## src/rtl/pc_stack_unit.sv

```systemverilog
// PC register and return-address stack fed by the controller strobes.
// Produces the next fetch address and tracks stack misuse.
module pc_stack_unit #(
    parameter int ADDR_W = 12,
    parameter int OFF_W  = 8,
    parameter int DEPTH  = 8
) (
    input  logic                     clk,
    input  logic                     rst,
    input  logic                     pcEn,
    input  logic                     jmp,
    input  logic                     branch,
    input  logic                     ret,
    input  logic                     push,
    input  logic                     pop,
    input  logic [ADDR_W-1:0]        jmpAddr,
    input  logic [OFF_W-1:0]         brOffset,
    output logic [ADDR_W-1:0]        pc,
    output logic [$clog2(DEPTH):0]   sp,
    output logic                     stackFull,
    output logic                     stackEmpty,
    output logic                     overflowErr,
    output logic                     underflowErr
);

    localparam int IDX_W = $clog2(DEPTH);
    localparam int SP_W  = IDX_W + 1;

    logic [ADDR_W-1:0] stack [DEPTH];

    logic [ADDR_W-1:0] pcPlus1;
    logic [ADDR_W-1:0] brTarget;
    logic [ADDR_W-1:0] tos;
    logic [ADDR_W-1:0] nextPc;
    logic [IDX_W-1:0]  wrIdx;
    logic [IDX_W-1:0]  tosIdx;
    logic              doCall;
    logic              doRet;
    logic              callOk;
    logic              retOk;
    logic              unusedPop;

    // The decrement is driven by ret alone; pop carries no extra meaning.
    assign unusedPop = pop;

    assign stackFull  = (sp == SP_W'(DEPTH));
    assign stackEmpty = (sp == '0);

    assign pcPlus1  = pc + 1'b1;
    assign brTarget = pcPlus1 + ADDR_W'($signed(brOffset));

    assign wrIdx  = sp[IDX_W-1:0];
    assign tosIdx = IDX_W'(sp - 1'b1);
    assign tos    = stack[tosIdx];

    assign doRet  = pcEn & ret;
    assign doCall = pcEn & jmp & push & ~ret;
    assign callOk = doCall & ~stackFull;
    assign retOk  = doRet & ~stackEmpty;

    always_comb begin
        nextPc = pcPlus1;
        if (ret) begin
            nextPc = stackEmpty ? pcPlus1 : tos;
        end else if (jmp) begin
            nextPc = jmpAddr;
        end else if (branch) begin
            nextPc = brTarget;
        end
    end

    always_ff @(posedge clk) begin
        if (rst) begin
            pc           <= '0;
            sp           <= '0;
            overflowErr  <= 1'b0;
            underflowErr <= 1'b0;
        end else if (pcEn) begin
            pc <= nextPc;
            if (callOk) begin
                sp <= sp + 1'b1;
            end else if (retOk) begin
                sp <= sp - 1'b1;
            end
            if (doCall && stackFull) begin
                overflowErr <= 1'b1;
            end
            if (doRet && stackEmpty) begin
                underflowErr <= 1'b1;
            end
        end
    end

    // Storage is not reset; an entry is only read after it was written.
    always_ff @(posedge clk) begin
        if (!rst && callOk) begin
            stack[wrIdx] <= pcPlus1;
        end
    end

endmodule

```

## config.mk

```make
export PLATFORM = asap7
export DESIGN_NAME = pc_stack_unit
export DESIGN_NICKNAME = d
export VERILOG_FILES = /design/src/rtl/pc_stack_unit.sv
export SDC_FILE = /design/constraint.sdc
export NUM_CORES = 1
export LEC_CHECK = 0
export CAP_MARGIN = 10
export CORE_AREA = 1 1 13.6 15
export CORNER = WC
export DETAILED_ROUTE_END_ITERATION = 10
export DIE_AREA = 0 0 14.6 16
export DONT_BUFFER_PORTS = 1
export MAX_ROUTING_LAYER = M5
export PLACE_DENSITY = 0.88
export RECOVER_POWER = 25
export SLEW_MARGIN = 40
export SYNTH_ARGS = -nofsm -noshare
export SYNTH_HDL_FRONTEND = slang
export SYNTH_SLANG_ARGS = --single-unit
```

## constraint.sdc

```tcl
# times in ps, capacitances in fF
create_clock -name clk -period 830 [get_ports clk]
set_clock_uncertainty 15 [all_clocks]
set_input_delay 41.5 -clock clk [delete_from_list [all_inputs] [get_ports clk]]
set_output_delay 41.5 -clock clk [all_outputs]
set_load 1 [all_outputs]
```

## asap7_excerpts/config.mk

```make
# Excerpt of asap7/config.mk
# The design's config.mk overrides what is set with ?=.
export DONT_USE_CELLS          = *x1p*_ASAP7* *xp*_ASAP7*
export DONT_USE_CELLS          += SDF* ICG*
export PLACE_DENSITY ?= 0.60
export MIN_ROUTING_LAYER       ?= M2
export MIN_CLK_ROUTING_LAYER   ?= M4
export MAX_ROUTING_LAYER       ?= M7
```

## asap7_excerpts/tech.lef

```lef
# Excerpt of asap7/lef/asap7_tech_1x_201209.lef
LAYER M2
  TYPE ROUTING ;
  DIRECTION HORIZONTAL ;
  WIDTH 0.018 ;
  PITCH 0.045 0.036 ;
END M2
LAYER M3
  TYPE ROUTING ;
  DIRECTION VERTICAL ;
  PITCH 0.036 ;
  WIDTH 0.018 ;
END M3
LAYER M4
  TYPE ROUTING ;
  DIRECTION HORIZONTAL ;
  PITCH 0.048 ;
  WIDTH 0.024 ;
END M4
LAYER M5
  TYPE ROUTING ;
  DIRECTION VERTICAL ;
  PITCH 0.048 ;
  WIDTH 0.024 ;
END M5
LAYER M6
  TYPE ROUTING ;
  DIRECTION HORIZONTAL ;
  PITCH 0.064 ;
  WIDTH 0.032 ;
END M6
LAYER M7
  TYPE ROUTING ;
  DIRECTION VERTICAL ;
  PITCH 0.064 ;
  WIDTH 0.032 ;
  TYPE ROUTING ;
  DIRECTION VERTICAL ;
END M7
# Excerpt of asap7/lef/asap7sc7p5t_28_R_1x_220121a.lef
SITE asap7sc7p5t
  CLASS CORE ;
  SIZE 0.054 BY 0.270 ;
END asap7sc7p5t
```

## asap7_excerpts/setRC.tcl

```tcl
# Excerpt of asap7/setRC.tcl
# Resistance in kohm and capacitance in fF, per um of wire. Final timing uses extracted values instead.
set_layer_rc -layer M2 -resistance 4.62311E-02 -capacitance 1.84542E-01
set_layer_rc -layer M3 -resistance 3.63251E-02 -capacitance 1.53955E-01
set_layer_rc -layer M4 -resistance 2.03083E-02 -capacitance 1.89434E-01
set_layer_rc -layer M5 -resistance 1.93005E-02 -capacitance 1.71593E-01
set_layer_rc -layer M6 -resistance 1.18619E-02 -capacitance 1.76146E-01
set_layer_rc -layer M7 -resistance 1.25311E-02 -capacitance 1.47030E-01
set_wire_rc -signal -resistance 3.23151E-02 -capacitance 1.73323E-01
set_wire_rc -clock -resistance 5.13971E-02 -capacitance 1.44549E-01
```

## asap7_excerpts/cells.lib

```liberty
/* An excerpt, not the whole library; the values are those that the flow read. Cells: for some kinds
   of gate, the type with the most total area after synthesis of run 1. Some cells of the worst
   setup path after synthesis of run 1 are included. Some of that path's arcs have their delay
   table, in full. Of an arc's conditions, only those that set its delay on the path are kept. Units
   and nominal conditions, the same in each file, are given once. Other cells, attributes and tables
   are omitted. */
/* asap7/lib/NLDM/asap7sc7p5t_AO_RVT_SS_nldm_211120.lib.gz */
library (asap7sc7p5t_AO_RVT_SS_nldm_211120) {
  delay_model : table_lookup;
  capacitive_load_unit (1,ff);
  leakage_power_unit : "1pW";
  time_unit : "1ps";
  voltage_unit : "1V";
  nom_temperature : 100;
  nom_voltage : 0.63;
  operating_conditions (PVT_0P63V_100C) {
    process : 1;
    temperature : 100;
    voltage : 0.63;
  }
  lu_table_template (delay_template_7x7_x1) {
    variable_1 : input_net_transition;
    variable_2 : total_output_net_capacitance;
  }
  cell (AO21x1_ASAP7_75t_R) {
    area : 0.08748;
    leakage_power () {
      value : 1595.57;
    }
    pin (Y) {
      direction : output;
      function : "(A1 * A2) + (B)";
      max_capacitance : 46.08;
    }
    pin (A1) {
      direction : input;
      capacitance : 0.514506;
      rise_capacitance : 0.514506;
      fall_capacitance : 0.50706;
    }
    pin (A2) {
      direction : input;
      capacitance : 0.528252;
      rise_capacitance : 0.528014;
      fall_capacitance : 0.528252;
    }
    pin (B) {
      direction : input;
      capacitance : 0.529141;
      rise_capacitance : 0.525341;
      fall_capacitance : 0.529141;
    }
  }
  cell (AO31x2_ASAP7_75t_R) {
    area : 0.23328;
    pin (Y) {
      direction : output;
      function : "(A1 * A2 * A3) + (B)";
      max_capacitance : 92.16;
      timing () {
        related_pin : "A2";
        timing_sense : positive_unate;
        timing_type : combinational;
        cell_fall (delay_template_7x7_x1) {
          index_1 ("5, 10, 20, 40, 80, 160, 320");
          index_2 ("1.44, 2.88, 5.76, 11.52, 23.04, 46.08, 92.16");
          values ( \
            "28.3686, 32.9875, 40.8393, 55.2979, 83.3984, 139.284, 250.819", \
            "29.7853, 34.4068, 42.2771, 56.7207, 84.8276, 140.696, 252.249", \
            "32.2904, 36.9, 44.7823, 59.2415, 87.3481, 143.219, 254.772", \
            "36.9097, 41.5497, 49.4628, 63.9497, 92.0531, 147.924, 259.478", \
            "43.6162, 48.4913, 56.6137, 71.2846, 99.412, 155.312, 266.866", \
            "52.3198, 57.5949, 66.1141, 81.0505, 109.34, 165.352, 276.896", \
            "64.0994, 69.8933, 79.0096, 94.4485, 122.898, 178.999, 290.733" \
          );
        }
      }
    }
    pin (A1) {
      direction : input;
      capacitance : 1.02485;
      rise_capacitance : 1.01623;
      fall_capacitance : 1.02485;
    }
    pin (A2) {
      direction : input;
      capacitance : 0.952211;
      rise_capacitance : 0.952211;
      fall_capacitance : 0.949866;
    }
    pin (A3) {
      direction : input;
      capacitance : 0.942882;
      rise_capacitance : 0.942882;
      fall_capacitance : 0.938257;
    }
    pin (B) {
      direction : input;
      capacitance : 0.85922;
      rise_capacitance : 0.85922;
      fall_capacitance : 0.8588;
    }
  }
}
/* asap7/lib/NLDM/asap7sc7p5t_SEQ_RVT_SS_nldm_220123.lib */
library (asap7sc7p5t_SEQ_RVT_SS_nldm_220123) {
  cell (DFFHQNx1_ASAP7_75t_R) {
    area : 0.2916;
    leakage_power () {
      value : 3148.24;
    }
    pin (QN) {
      direction : output;
      function : "IQN";
      max_capacitance : 46.08;
    }
    pin (CLK) {
      direction : input;
      capacitance : 0.446638;
      rise_capacitance : 0.446567;
      fall_capacitance : 0.446638;
    }
    pin (D) {
      direction : input;
      capacitance : 0.524726;
      rise_capacitance : 0.524726;
      fall_capacitance : 0.518657;
    }
    ff (IQN,IQNN) {
      clocked_on : "CLK";
      next_state : "!D";
    }
  }
}
/* asap7/lib/NLDM/asap7sc7p5t_SIMPLE_RVT_SS_nldm_211120.lib.gz */
library (asap7sc7p5t_SIMPLE_RVT_SS_nldm_211120) {
  lu_table_template (delay_template_7x7_x1) {
    variable_1 : input_net_transition;
    variable_2 : total_output_net_capacitance;
  }
  cell (FAx1_ASAP7_75t_R) {
    area : 0.20412;
    pin (CON) {
      direction : output;
      function : "(!A * !B) + (!A * !CI) + (!B * !CI)";
      max_capacitance : 46.08;
      timing () {
        related_pin : "CI";
        timing_sense : negative_unate;
        timing_type : combinational;
        when : "(A * !B)";
        cell_fall (delay_template_7x7_x1) {
          index_1 ("5, 10, 20, 40, 80, 160, 320");
          index_2 ("0.72, 1.44, 2.88, 5.76, 11.52, 23.04, 46.08");
          values ( \
            "19.9923, 26.496, 39.2845, 64.6904, 115.389, 216.713, 419.268", \
            "21.6189, 28.1491, 41.0496, 66.4891, 117.19, 218.527, 421.116", \
            "24.8813, 31.3667, 44.2687, 69.6948, 120.448, 221.717, 424.262", \
            "31.6799, 38.2585, 50.8605, 76.6521, 127.26, 228.32, 430.818", \
            "41.8858, 50.4605, 65.0699, 90.5809, 140.909, 242.211, 444.273", \
            "55.2905, 67.4817, 86.9333, 118.223, 169.359, 269.178, 472.387", \
            "73.302, 89.2543, 116.497, 158.788, 222.967, 325.665, 527.558" \
          );
        }
      }
    }
    pin (SN) {
      direction : output;
      function : "(A * B * !CI) + (A * !B * CI) + (!A * B * CI) + (!A * !B * !CI)";
      max_capacitance : 46.08;
    }
    pin (A) {
      direction : input;
      capacitance : 1.68142;
      rise_capacitance : 1.68142;
      fall_capacitance : 1.67812;
    }
    pin (B) {
      direction : input;
      capacitance : 1.83977;
      rise_capacitance : 1.83875;
      fall_capacitance : 1.83977;
    }
    pin (CI) {
      direction : input;
      capacitance : 1.3961;
      rise_capacitance : 1.3915;
      fall_capacitance : 1.3961;
    }
  }
  cell (NAND2x1_ASAP7_75t_R) {
    area : 0.08748;
    leakage_power () {
      value : 1019.9;
    }
    pin (Y) {
      direction : output;
      function : "(!A) + (!B)";
      max_capacitance : 46.08;
    }
    pin (A) {
      direction : input;
      capacitance : 0.924899;
      rise_capacitance : 0.924899;
      fall_capacitance : 0.89242;
    }
    pin (B) {
      direction : input;
      capacitance : 0.924444;
      rise_capacitance : 0.924352;
      fall_capacitance : 0.924444;
    }
  }
  cell (OR5x1_ASAP7_75t_R) {
    area : 0.11664;
    pin (Y) {
      direction : output;
      function : "(A) + (B) + (C) + (D) + (E)";
      max_capacitance : 46.08;
      timing () {
        related_pin : "D";
        timing_sense : positive_unate;
        timing_type : combinational;
        cell_fall (delay_template_7x7_x1) {
          index_1 ("5, 10, 20, 40, 80, 160, 320");
          index_2 ("0.72, 1.44, 2.88, 5.76, 11.52, 23.04, 46.08");
          values ( \
            "69.546, 76.6316, 87.8139, 105.88, 136.812, 193.92, 305.612", \
            "70.6704, 77.7571, 88.9359, 107.023, 137.926, 195.044, 306.767", \
            "72.6214, 79.7066, 90.896, 108.955, 139.894, 196.992, 308.696", \
            "75.9131, 82.9926, 94.1743, 112.245, 143.154, 200.287, 311.997", \
            "81.584, 88.6694, 99.8168, 117.873, 148.839, 205.947, 317.661", \
            "89.0666, 96.4455, 108.16, 126.682, 158.154, 215.469, 327.197", \
            "99.0578, 106.962, 119.133, 138.457, 170.528, 228.652, 341.015" \
          );
        }
      }
    }
    pin (A) {
      direction : input;
      capacitance : 0.483058;
      rise_capacitance : 0.483058;
      fall_capacitance : 0.480976;
    }
    pin (B) {
      direction : input;
      capacitance : 0.434739;
      rise_capacitance : 0.428503;
      fall_capacitance : 0.434739;
    }
    pin (C) {
      direction : input;
      capacitance : 0.433194;
      rise_capacitance : 0.425076;
      fall_capacitance : 0.433194;
    }
    pin (D) {
      direction : input;
      capacitance : 0.434474;
      rise_capacitance : 0.424912;
      fall_capacitance : 0.434474;
    }
    pin (E) {
      direction : input;
      capacitance : 0.47167;
      rise_capacitance : 0.461119;
      fall_capacitance : 0.47167;
    }
  }
}
```

### Word level (Yosys, flattened, before mapping)

Memories as Yosys holds them, arrays and structs flattened.
Index checks and enable logic that the tools add are counted.

* shift-type cells: 0
* $mul: 0
* add/sub/neg operators: 4
* equal/unequal tests: 1
* reductions and logical operators: 9
* divide/modulo/power cells: 0
* $lt $le $gt $ge: 0
* bitwise operators: 9
* mux-type cells: 8

Operator list (number)
* 2-to-1 mux 12 bit: 4
* adder 12 x 1 -> 12 bit, second input constant: 1
* adder 12 bit: 1
* 2-to-1 mux 4 bit: 2
* AND 1 bit: 6
* AND reduction 2 bit: 3
* adder 4 x 1 -> 4 bit, second input constant: 1
* equality test 4 bit, second input constant: 1
* logical NOT 4 bit: 1
* subtractor 4 x 1 -> 4 bit, second input constant: 1
* logical AND 1 bit: 3
* inverter 1 bit: 3
* 2-to-1 mux 1 bit: 2
* nonzero test 2 bit: 1
* logical NOT 1 bit: 1

* register bits after elaboration: 18
* RAM bits: 96
* memories kept: 1
* bits in read-only memories: 0
* bits in latches: 0
* output and inout bits: 20

Memory list
* stack: depth 8, width 12, read ports 1, clocked after Yosys merged registers in 0, wr ports 1, RTL line 29 `logic [ADDR_W-1:0] stack [DEPTH];`

### Longest topological paths before layout

Gate-level depths: netlist of run 1.

* depth after elaboration: 7
* mapped depth: 13
* gate-level depth less buffers: 11

### Worst setup path after synthesis of run 1

Ideal clock, no wire load.

* path kind: register to register
* start point: reg pc[0]
* end point: reg pc[11]
* arrival time: 867.8 ps
* period minus slack after synthesis: 891.3 ps
* slack: -61.3 ps
* setup time: 8.5 ps
* stages on the path, launching flop included: 14
* cells stage by stage: DFFHQNx1 > BUFx2 > XOR2x2 > INVx1 > FAx1 > FAx1 > AO32x1 > OR5x1 > AO21x1 > AO31x2 > OR5x1 > AO211x2 > OA211x2 > BUFx2

* cells in the longest elaborated chain, start to end: 5
* elaborated cells between the ends (all ways): 6
* those cells by class: add/sub (2); mux (4)

RTL lines
* from (decl): RTL line 18 `output logic [ADDR_W-1:0] pc,`
* from (signal assigned): RTL line 79 `pc <= nextPc;`
* adder 12 x 1 -> 12 bit *: RTL line 49 `assign pcPlus1 = pc + 1'b1;`
* adder 12 bit: RTL line 50 `assign brTarget = pcPlus1 + ADDR_W'($signed(brOffset));`
* 2-to-1 mux 12 bit: RTL line 67 `end else if (branch) begin`
* 2-to-1 mux 12 bit: RTL line 65 `end else if (jmp) begin`
* 2-to-1 mux 12 bit *: RTL line 63 `if (ret) begin`

Every way passes the cells marked *; elsewhere a longest branch is shown, timed or not.
A chain may end at the register's enable or synchronous reset.

### Final worst setup path of run 1

* start point: reg pc[1]
* end point: reg pc[11]

The elaborated chain is that of the path after synthesis.

### Use of the excerpt's cells after synthesis of run 1

Cells by type
* DFFHQNx1: number 114, area 33.242 um2
* NAND2x1: number 100, area 8.748 um2
* AO21x1: number 83, area 7.261 um2
* OR5x1: number 8, area 0.933 um2
* FAx1: number 2, area 0.408 um2
* AO31x2: number 1, area 0.233 um2
* types not in the excerpt (31): number 517, area 48.070 um2
* total: number 825, area 98.896 um2

### Slew, load and delay along the worst setup path after synthesis of run 1

Ideal clock, no wire load.

* path kind: register to register
* launch clock arrival: 0.0 ps

Arcs
* DFFHQNx1: pins CLK->QN, edges rise->fall, input slew 0.0 ps, fanout 6, load capacitance 3.75 fF, arc delay 94.2 ps, arrival at the output 94.2 ps
* BUFx2: pins A->Y, edges fall->fall, input slew 63.0 ps, fanout 10, load capacitance 5.83 fF, arc delay 59.4 ps, arrival at the output 153.7 ps
* XOR2x2: pins B->Y, edges fall->rise, input slew 37.0 ps, fanout 6, load capacitance 3.06 fF, arc delay 65.6 ps, arrival at the output 219.2 ps
* INVx1: pins A->Y, edges rise->fall, input slew 31.3 ps, fanout 5, load capacitance 5.41 fF, arc delay 40.8 ps, arrival at the output 260.0 ps
* FAx1: pins B->CON, edges fall->rise, input slew 57.6 ps, fanout 5, load capacitance 4.07 fF, arc delay 90.2 ps, arrival at the output 350.3 ps
* FAx1: pins CI->CON, edges rise->fall, input slew 146.8 ps, fanout 5, load capacitance 2.70 fF, arc delay 81.0 ps, arrival at the output 431.3 ps
* AO32x1: pins B2->Y, edges fall->fall, input slew 95.6 ps, fanout 1, load capacitance 0.47 fF, arc delay 66.5 ps, arrival at the output 497.8 ps
* OR5x1: pins E->Y, edges fall->fall, input slew 18.1 ps, fanout 3, load capacitance 1.89 fF, arc delay 83.9 ps, arrival at the output 581.7 ps
* AO21x1: pins A1->Y, edges fall->fall, input slew 38.8 ps, fanout 1, load capacitance 0.95 fF, arc delay 41.1 ps, arrival at the output 622.8 ps
* AO31x2: pins A2->Y, edges fall->fall, input slew 17.8 ps, fanout 7, load capacitance 4.97 fF, arc delay 42.1 ps, arrival at the output 664.9 ps
* OR5x1: pins D->Y, edges fall->fall, input slew 31.1 ps, fanout 2, load capacitance 1.68 fF, arc delay 83.4 ps, arrival at the output 748.2 ps
* AO211x2: pins A2->Y, edges fall->fall, input slew 36.7 ps, fanout 1, load capacitance 0.36 fF, arc delay 38.8 ps, arrival at the output 787.0 ps
* OA211x2: pins B->Y, edges fall->fall, input slew 11.8 ps, fanout 1, load capacitance 0.51 fF, arc delay 50.9 ps, arrival at the output 838.0 ps
* BUFx2: pins A->Y, edges fall->fall, input slew 19.7 ps, fanout 1, load capacitance 0.52 fF, arc delay 29.9 ps, arrival at the output 867.8 ps

* arrival time: 867.8 ps
* required time: 806.5 ps
* slack: -61.3 ps

==> results.md, run 1 <==
* Leak at between 1 and 1.5 uW
* Hold endpoint: pc[0]
* Async set-reset flop share out of synthesis at 0
* Seq/Total Area, Yosys at 0.336
* R2R depth at 11
* Worst setup margin at between 50 and 60 ps
* Hold crit path type: in2reg
* Slew HR at 0.421
* Clock power frac at 0.382
* Largest cells by area after synthesis: DFFHQNx1 (34%), NAND2x1 (8.8%), AO21x1 (7.3%), OA211x2 (6.6%), OA21x2 (6.6%)
* Cell taking the most area after synthesis: DFFHQNx1
* Final Hold Fails at 0
* Routing usage on M4 at 0.0322
* Syn_nets at roughly 860
* Dpl ws at around 29 ps
* CP Data Required Time at between 900 and 1000 ps
* # DRC at 0
* GRT busiest layer: M2
* Critical path type: reg2reg
* Cts bufs inserted at 17
* Int Pwr at between 300 and 400 uW
* Gr usage total at 0.140
* Reg clk slew, reported paths at around 21 ps
* Fillcell total at 752
* Port buffer count at 0
* RSZ-0062 raised after global routing: no
* Die Y at 16 um
* Fin crit period at 771 ps
* Die width at 14.6 um
* Longest Clk Path Bufs at 2
* Hold_sp: jmpAddr[0]
* Max cap viols at 0
* Yosys cell types at 37
* Core area at between 150 and 200 um^2
* Synth Register Bits at around 110
* Register-to-register setup slack at 59 ps
* Critical path endpoint category: flip-flop
* Seq. cell area at 33.3 um^2
* Mapped Area at 98.9 um^2
* M2 GRT Util at 0.234
* H-tree depth at 4
* Share of the synthesized area in the top cell type at 0.336
* Die ar. at roughly 230 um^2
* Sw frac at 0.264
* Ant diodes at 0
* Final net count at 858
* CTS tree: built
* Worst Path Max Fanout at 7
* Final Cycle Share at 0.929
* Final setup violation count at 0
* Worst setup SP type: flip-flop
* Clk Latency, worst-skew pair at around 120 ps
* Vias in the first global route at 6624
* Slew Viols, Final at 0
* IO Pins at 48
* CP Data Arrival Time at between 800 and 900 ps
* Pwr/cell area at between 4000 and 5000 mW/mm^2
* Sequential Power Share at 0.378
* Drt first pass iters at 4
* Synth Instances at 825
* Max Fclk at between 1 and 1.5 GHz
* Sink Count at between 100 and 150
* Reg-to-reg startpoint: pc[1]
* Net Sw Power at ~120 uW
* First-pass GRT wire length at ~3300 um
* Vias per cell at slightly below 8
* Syn avg cell area at 0.120 um^2
* Effective utilization at floorplan at 0.573
* Iter 0 DRT Violations at 254
* WHS Path Cells at 4
* Clock root buffer: BUFx4
* VDD IR-drop max at 1.30 mV
* DRT Wirelength at around 2100 um
* Ys flop type: DFFHQNx1
* Grt ovf at 0
* Final Util at 0.619
* Grt M3 use at 0.232
* Gp weighted congestion at ~0.68
* DRT antenna net count at 0
* Slowest CP cell: OR5x1
* DP Wirelength at about 1400 um
* Worst path cell trace: XOR2x2 > INVx3 > FAx1 > FAx1 > OA211x2 > OR5x1 > AO21x1 > AO31x2 > OR5x1 > AO211x2 > OA211x2
* Drt wl/cell at ~2.2 um
* Rows at 51
* Largest net degree at the start of global routing at ~80
* Area grow syn2layout at 7.98%
* Routed via count at 7340
* Run status: finished clean
* Comb power frac at 0.240
* Area of the multi-input gates at 56.5 um^2
* Capturing point of the worst reg2reg path: pc[11]
* Synth warn at 1
* Share of cells above drive strength 1 at 0.328
* CP peak stage delay at roughly 93 ps
* Slew @ Worst Pin at 185 ps
==> cell usage in the layout (no fill, tap or decap), types with 34 or more instances in the layout <==
master,count
OA21x2,64
NOR2x1,51
DFFHQNx1,113
AND2x2,34
BUFx2,48
OA211x2,56
AO21x1,83
NAND2x1,100
INVx1,88
OR3x1,44
==> cell families (layout without fill, tap and decap cells) <==
| group | Yosys count | in the layout | share of synthesized area |
|---|---|---|---|
| AOI/OAI and AO/OA | 245 | 245 | 0.269 |
| xor gates and xnor gates | 24 | 24 | 0.0391 |
| adders and majority gates | 3 | 3 | 0.00545 |
| buffers and inverters | 158 | 172 | 0.0926 |
| DFF | 114 | 114 | 0.336 |
| and+or+nand+nor | 281 | 281 | 0.258 |
==> worst max-delay path, delay by kind of cell (launching register included) <==
kind	cells	cell delay, ps
adder cells (fa/ha/maj)	2	132
flip-flops	1	84
AO/OA/AOI/OAI	5	244
XOR/XNOR	1	76
AND/OR/NAND/NOR	2	174
buffers and inverters	1	31
==> through the flow <==
stage / cells / hold WS, ps / setup TNS, ps / power [uW] / cell area (um^2)
2_1_floorplan: 825 / 39.2 / -11.2 / 269 / 99.0
3_3_place_gp: 875 / 41.4 / 0 / 274 / 98.0
3_5_place_dp: 877 / 41.4 / 0 / 276 / 98.2
4_1_cts: 934 / 1.43 / 0 / 446 / 106
5_1_grt: 941 / 0.515 / 0 / 458 / 107
6_report: 941 / 5.80 / 0 / 447 / 107
==> how the worst max path moves through the flow <==
stage | start | endpoint | slack, ps | cells past startpoint
finish | pc[1] | pc[11] | 59 | 11
global route | pc[1] | pc[11] | 46 | 11
CTS | pc[1] | pc[11] | 20 | 11
detailed placement | pc[1] | pc[11] | 29 | 11
global placement | pc[1] | pc[11] | 40 | 11
floorplan | pc[0] | pc[11] | -11 | 13
==> Yosys cell counts, types with 4 or more instances <==
library cell,instances
DFFHQNx1,114
NAND2x1,100
INVx1,88
AO21x1,83
BUFx2,65
OA21x2,64
OA211x2,56
NOR2x1,51
OR3x1,44
AND2x2,34
XNOR2x2,22
AND3x1,19
AO32x1,12
OR5x1,8
AND4x1,6
AO221x1,6
AOI21x1,6
NOR3x1,5
OR4x1,5
AND5x1,4
AO211x2,4
AOI211x1,4
OAI21x1,4
OR2x2,4
==> flip-flops by register name, summed over array words and instances (netlist names) <==
| register | cells |
|---|---|
| pc | 12 |
| underflowErr | 1 |
| stack | 96 |
| sp | 4 |
| overflowErr | 1 |
==> cell type report <==
| cell class | instances | share of cell area |
|---|---|---|
| clock buffer | 27 | 0.0549 |
| clock inverter | 3 | 0.00232 |
| inverter | 89 | 0.0367 |
| multi-input combinational | 553 | 0.529 |
| sequential | 114 | 0.312 |
| tap | 102 | 0.0279 |
| timing repair buffer | 53 | 0.0375 |
==> power by group through the flow <==
| stage | registers, uW | logic [uW] | clock network (uW) |
|---|---|---|---|
| detailed placement | 173 | 103 | 0 |
| finish | 169 | 107 | 171 |
| global route | 170 | 112 | 176 |
| global placement | 173 | 101 | 0 |
| floorplan | 171 | 97.6 | 0 |
| CTS | 169 | 106 | 171 |
==> routing by layer <==
| metal | wire length (um) | vias to the layer above |
|---|---|---|
| M7 | 0 | - |
| M2 | 705 | 3958 |
| M3 | 1080 | 526 |
| M6 | 0 | 0 |
| M4 | 252 | 50 |
| M1 | - | 2806 |
| M5 | 38 | 0 |
==> timing repair <==
item	4_1_cts	5_1_grt
resized for setup	0	0
hold endpoints to repair	24	3
hold buffers	27	2
setup endpoints to repair	0	1
setup buffers	0	1
(Power assumes the default switching activity.)
==> inputs of run 2 (changes only) <==
--- a/config.mk
+++ b/config.mk
@@ -6,13 +6,13 @@
 export NUM_CORES = 1
 export LEC_CHECK = 0
 export CAP_MARGIN = 10
-export CORE_AREA = 1 1 13.6 15
+export CORE_AREA = 1 1 13.4 14.8
 export CORNER = WC
 export DETAILED_ROUTE_END_ITERATION = 10
-export DIE_AREA = 0 0 14.6 16
+export DIE_AREA = 0 0 14.4 15.8
 export DONT_BUFFER_PORTS = 1
 export MAX_ROUTING_LAYER = M5
-export PLACE_DENSITY = 0.88
+export PLACE_DENSITY = 0.87
 export RECOVER_POWER = 25
 export SLEW_MARGIN = 40
 export SYNTH_ARGS = -nofsm -noshare
==> constraint.sdc (replaced) <==
# times in ps, capacitances in fF
create_clock -name clk -period 770 [get_ports clk]
set_clock_uncertainty 15 [all_clocks]
set_input_delay 38.5 -clock clk [delete_from_list [all_inputs] [get_ports clk]]
set_output_delay 38.5 -clock clk [all_outputs]
set_load 1 [all_outputs]
==> run 2 against run 1 <==
Maximum frequency rose by 1.3%. First-iteration DRC count decreased by 6.7%. Non-clock buffer count is 6 higher. Via count is 0.35% lower. Total power is 5.4% higher. Final cell count rose by 0.32%. Cell area up 0.16%. Largest power group is now registers.
==> results.md, run 2 (synthesis gave the netlist of run 1 again) <==
* Worst path cell trace: XOR2x2 > INVx3 > FAx1 > FAx1 > OA211x2 > OR5x1 > AO21x1 > AO31x2 > OR5x1 > AO211x2 > OA211x2
* DRT antenna net count at 0
* IO Pins at 48
* Reg clk slew, reported paths at approximately 21 ps
* Max cap viols at 0
* Drt wl/cell at about 2.1 um
* DRT Wirelength at slightly above 2000 um
* Sink Count at around 110
* M2 wire length at about 720 um
* Final net count at roughly 860
* Hold crit path type: in2reg
* Vias per cell at between 7 and 8
* DP Wirelength at roughly 1300 um
* Rows at 50
* Fin crit period at approximately 760 ps
* Drt first pass iters at 4
* Final Non-Filler Cells at between 900 and 1000
* Leak at ~1.4 uW
* # placed instances at around 870
* Clk Latency, worst-skew pair at approximately 120 ps
* Cts bufs inserted at 17
* Routed wl M3 at 1040 um
* Pwr/cell area at between 4000 and 5000 mW/mm^2
* Routed via count at around 7300
* CP peak stage delay at approximately 92 ps
* H-tree depth at 4
* Final setup violation count at 0
* Longest Clk Path Bufs at 2
* Critical path type: reg2reg
* Gp weighted congestion at between 0.6 and 0.7
* First-pass GRT wire length at 3140 um
* Effective utilization at floorplan at 0.592
* Port buffer count at 0
* CP Data Required Time at slightly below 900 ps
* Clock root buffer: BUFx4
* Largest registers: stack x96, pc x12, sp x4
* Final Hold Fails at 0
* WHS at between 4 and 5 ps
* Max FFs per register at 96
* # DRC at 0
* Share of cells above drive strength 1 at 0.333
* CTS tree: built
* Gr usage total at 0.140
* Worst setup SP type: flip-flop
* Fillcell total at just over 800
* Slew @ Worst Pin at approximately 220 ps
* RSZ-0062 raised after global routing: no
* Iter 0 DRT Violations at roughly 240
* Slew HR at 0.301
* Critical path endpoint category: flip-flop
* Most frequent cells in the layout: DFFHQNx1 (113), NAND2x1 (100), INVx1 (87)
* Largest net degree at the start of global routing at between 80 and 90
* Die width at 14.4 um
* Top reg by flops: stack
* Worst path bufs/invs at 1
* Grt ovf at 0
* Crit path max-delay family: compound AO/OA/AOI/OAI gates
* Area grow syn2layout at 8.15%
* Most common cell after layout, fill and taps aside: DFFHQNx1
* Core area at 167 um^2
* VDD IR-drop max at approximately 1.7 mV
* Run status: finished clean
* Die Y at around 16 um
* Slowest CP cell: OR5x1
* CP Data Arrival Time at between 800 and 900 ps
* Slew Viols, Final at 0
* Die ar. at 228 um^2
* Routed wl M4 at roughly 240 um
* Worst Path Max Fanout at 7
* Final Cycle Share at 0.988
* Vias in the first global route at between 6000 and 7000
* Max Fclk at around 1.3 GHz
* Ant diodes at 0
[run 2: cell types whose count changed in the layout (fill, tap and decap cells not counted), moves of 2 or more]
cell	delta
BUFx3	+4
BUFx10	+3
BUFx24	-2
BUFx4f	-2
[run 2: area by class of cell]
cell class | instances | area (um^2) | share of cell area
clock buffer | 25 | 5.29 | 0.0495
sequential | 114 | 33.3 | 0.311
multi-input combinational | 553 | 56.5 | 0.528
tap | 100 | 2.92 | 0.0273
timing repair buffer | 59 | 4.68 | 0.0438
inverter | 89 | 3.95 | 0.0369
clock inverter | 4 | 0.350 | 0.00327
[run 2: worst paths after layout]
kind / end / slack (ps) / cells past startpoint / from
setup / recovery: pc[11] / 9 / 11 / pc[0]
hold / removal: sp[2] / 5 / 5 / pcEn
setup reg to reg: pc[11] / 9 / 11 / pc[0]
hold reg to reg: stack[6][6] / 81 / 2 / stack[6][6]
[run 2: worst reg2reg max path, stage delays in order (launching register included)]
cell      delay (ps)
DFFHQNx1          87
XOR2x2            70
INVx3             25
FAx1              59
FAx1              74
OA211x2           64
OR5x1             92
AO21x1            44
AO31x2            46
OR5x1             82
AO211x2           40
OA211x2           52
[run 2: repair_timing]
item                                    4_1_cts  5_1_grt
hold buffers                                 27        4
setup buffers                                 0        3
gates resized for setup                       0        1
endpoints found under the hold margin        32        3
endpoints found under the setup margin        0        1
[run 2: stage by stage]
stage | area [um^2] | worst slack, ps | setup TNS [ps] | total power (uW) | util
3_5_place_dp | 98.0 | 19.1 | 0 | 298 | 0.587
3_3_place_gp | 98.0 | 24.6 | 0 | 296 | 0.587
5_1_grt | 107 | 3.49 | 0 | 482 | 0.641
4_1_cts | 106 | 11.9 | 0 | 468 | 0.632
2_1_floorplan | 99.0 | -71.2 | -114 | 290 | -
6_report | 107 | 9.19 | 0 | 471 | 0.641
[run 2: power breakdown]
group	switching [uW]	internal, uW
logic	56.3	60.3
clock network	57.1	115
registers	13.4	168
[run 2: metal layers]
metal  vias up  GRT usage  part of all wire
M1        2816          -                 -
M2        3927      0.234              0.35
M3         523      0.231              0.51
M4          48     0.0342              0.12
M5           0     0.0214             0.015
M6           0          -                 0
M7           -          -                 0
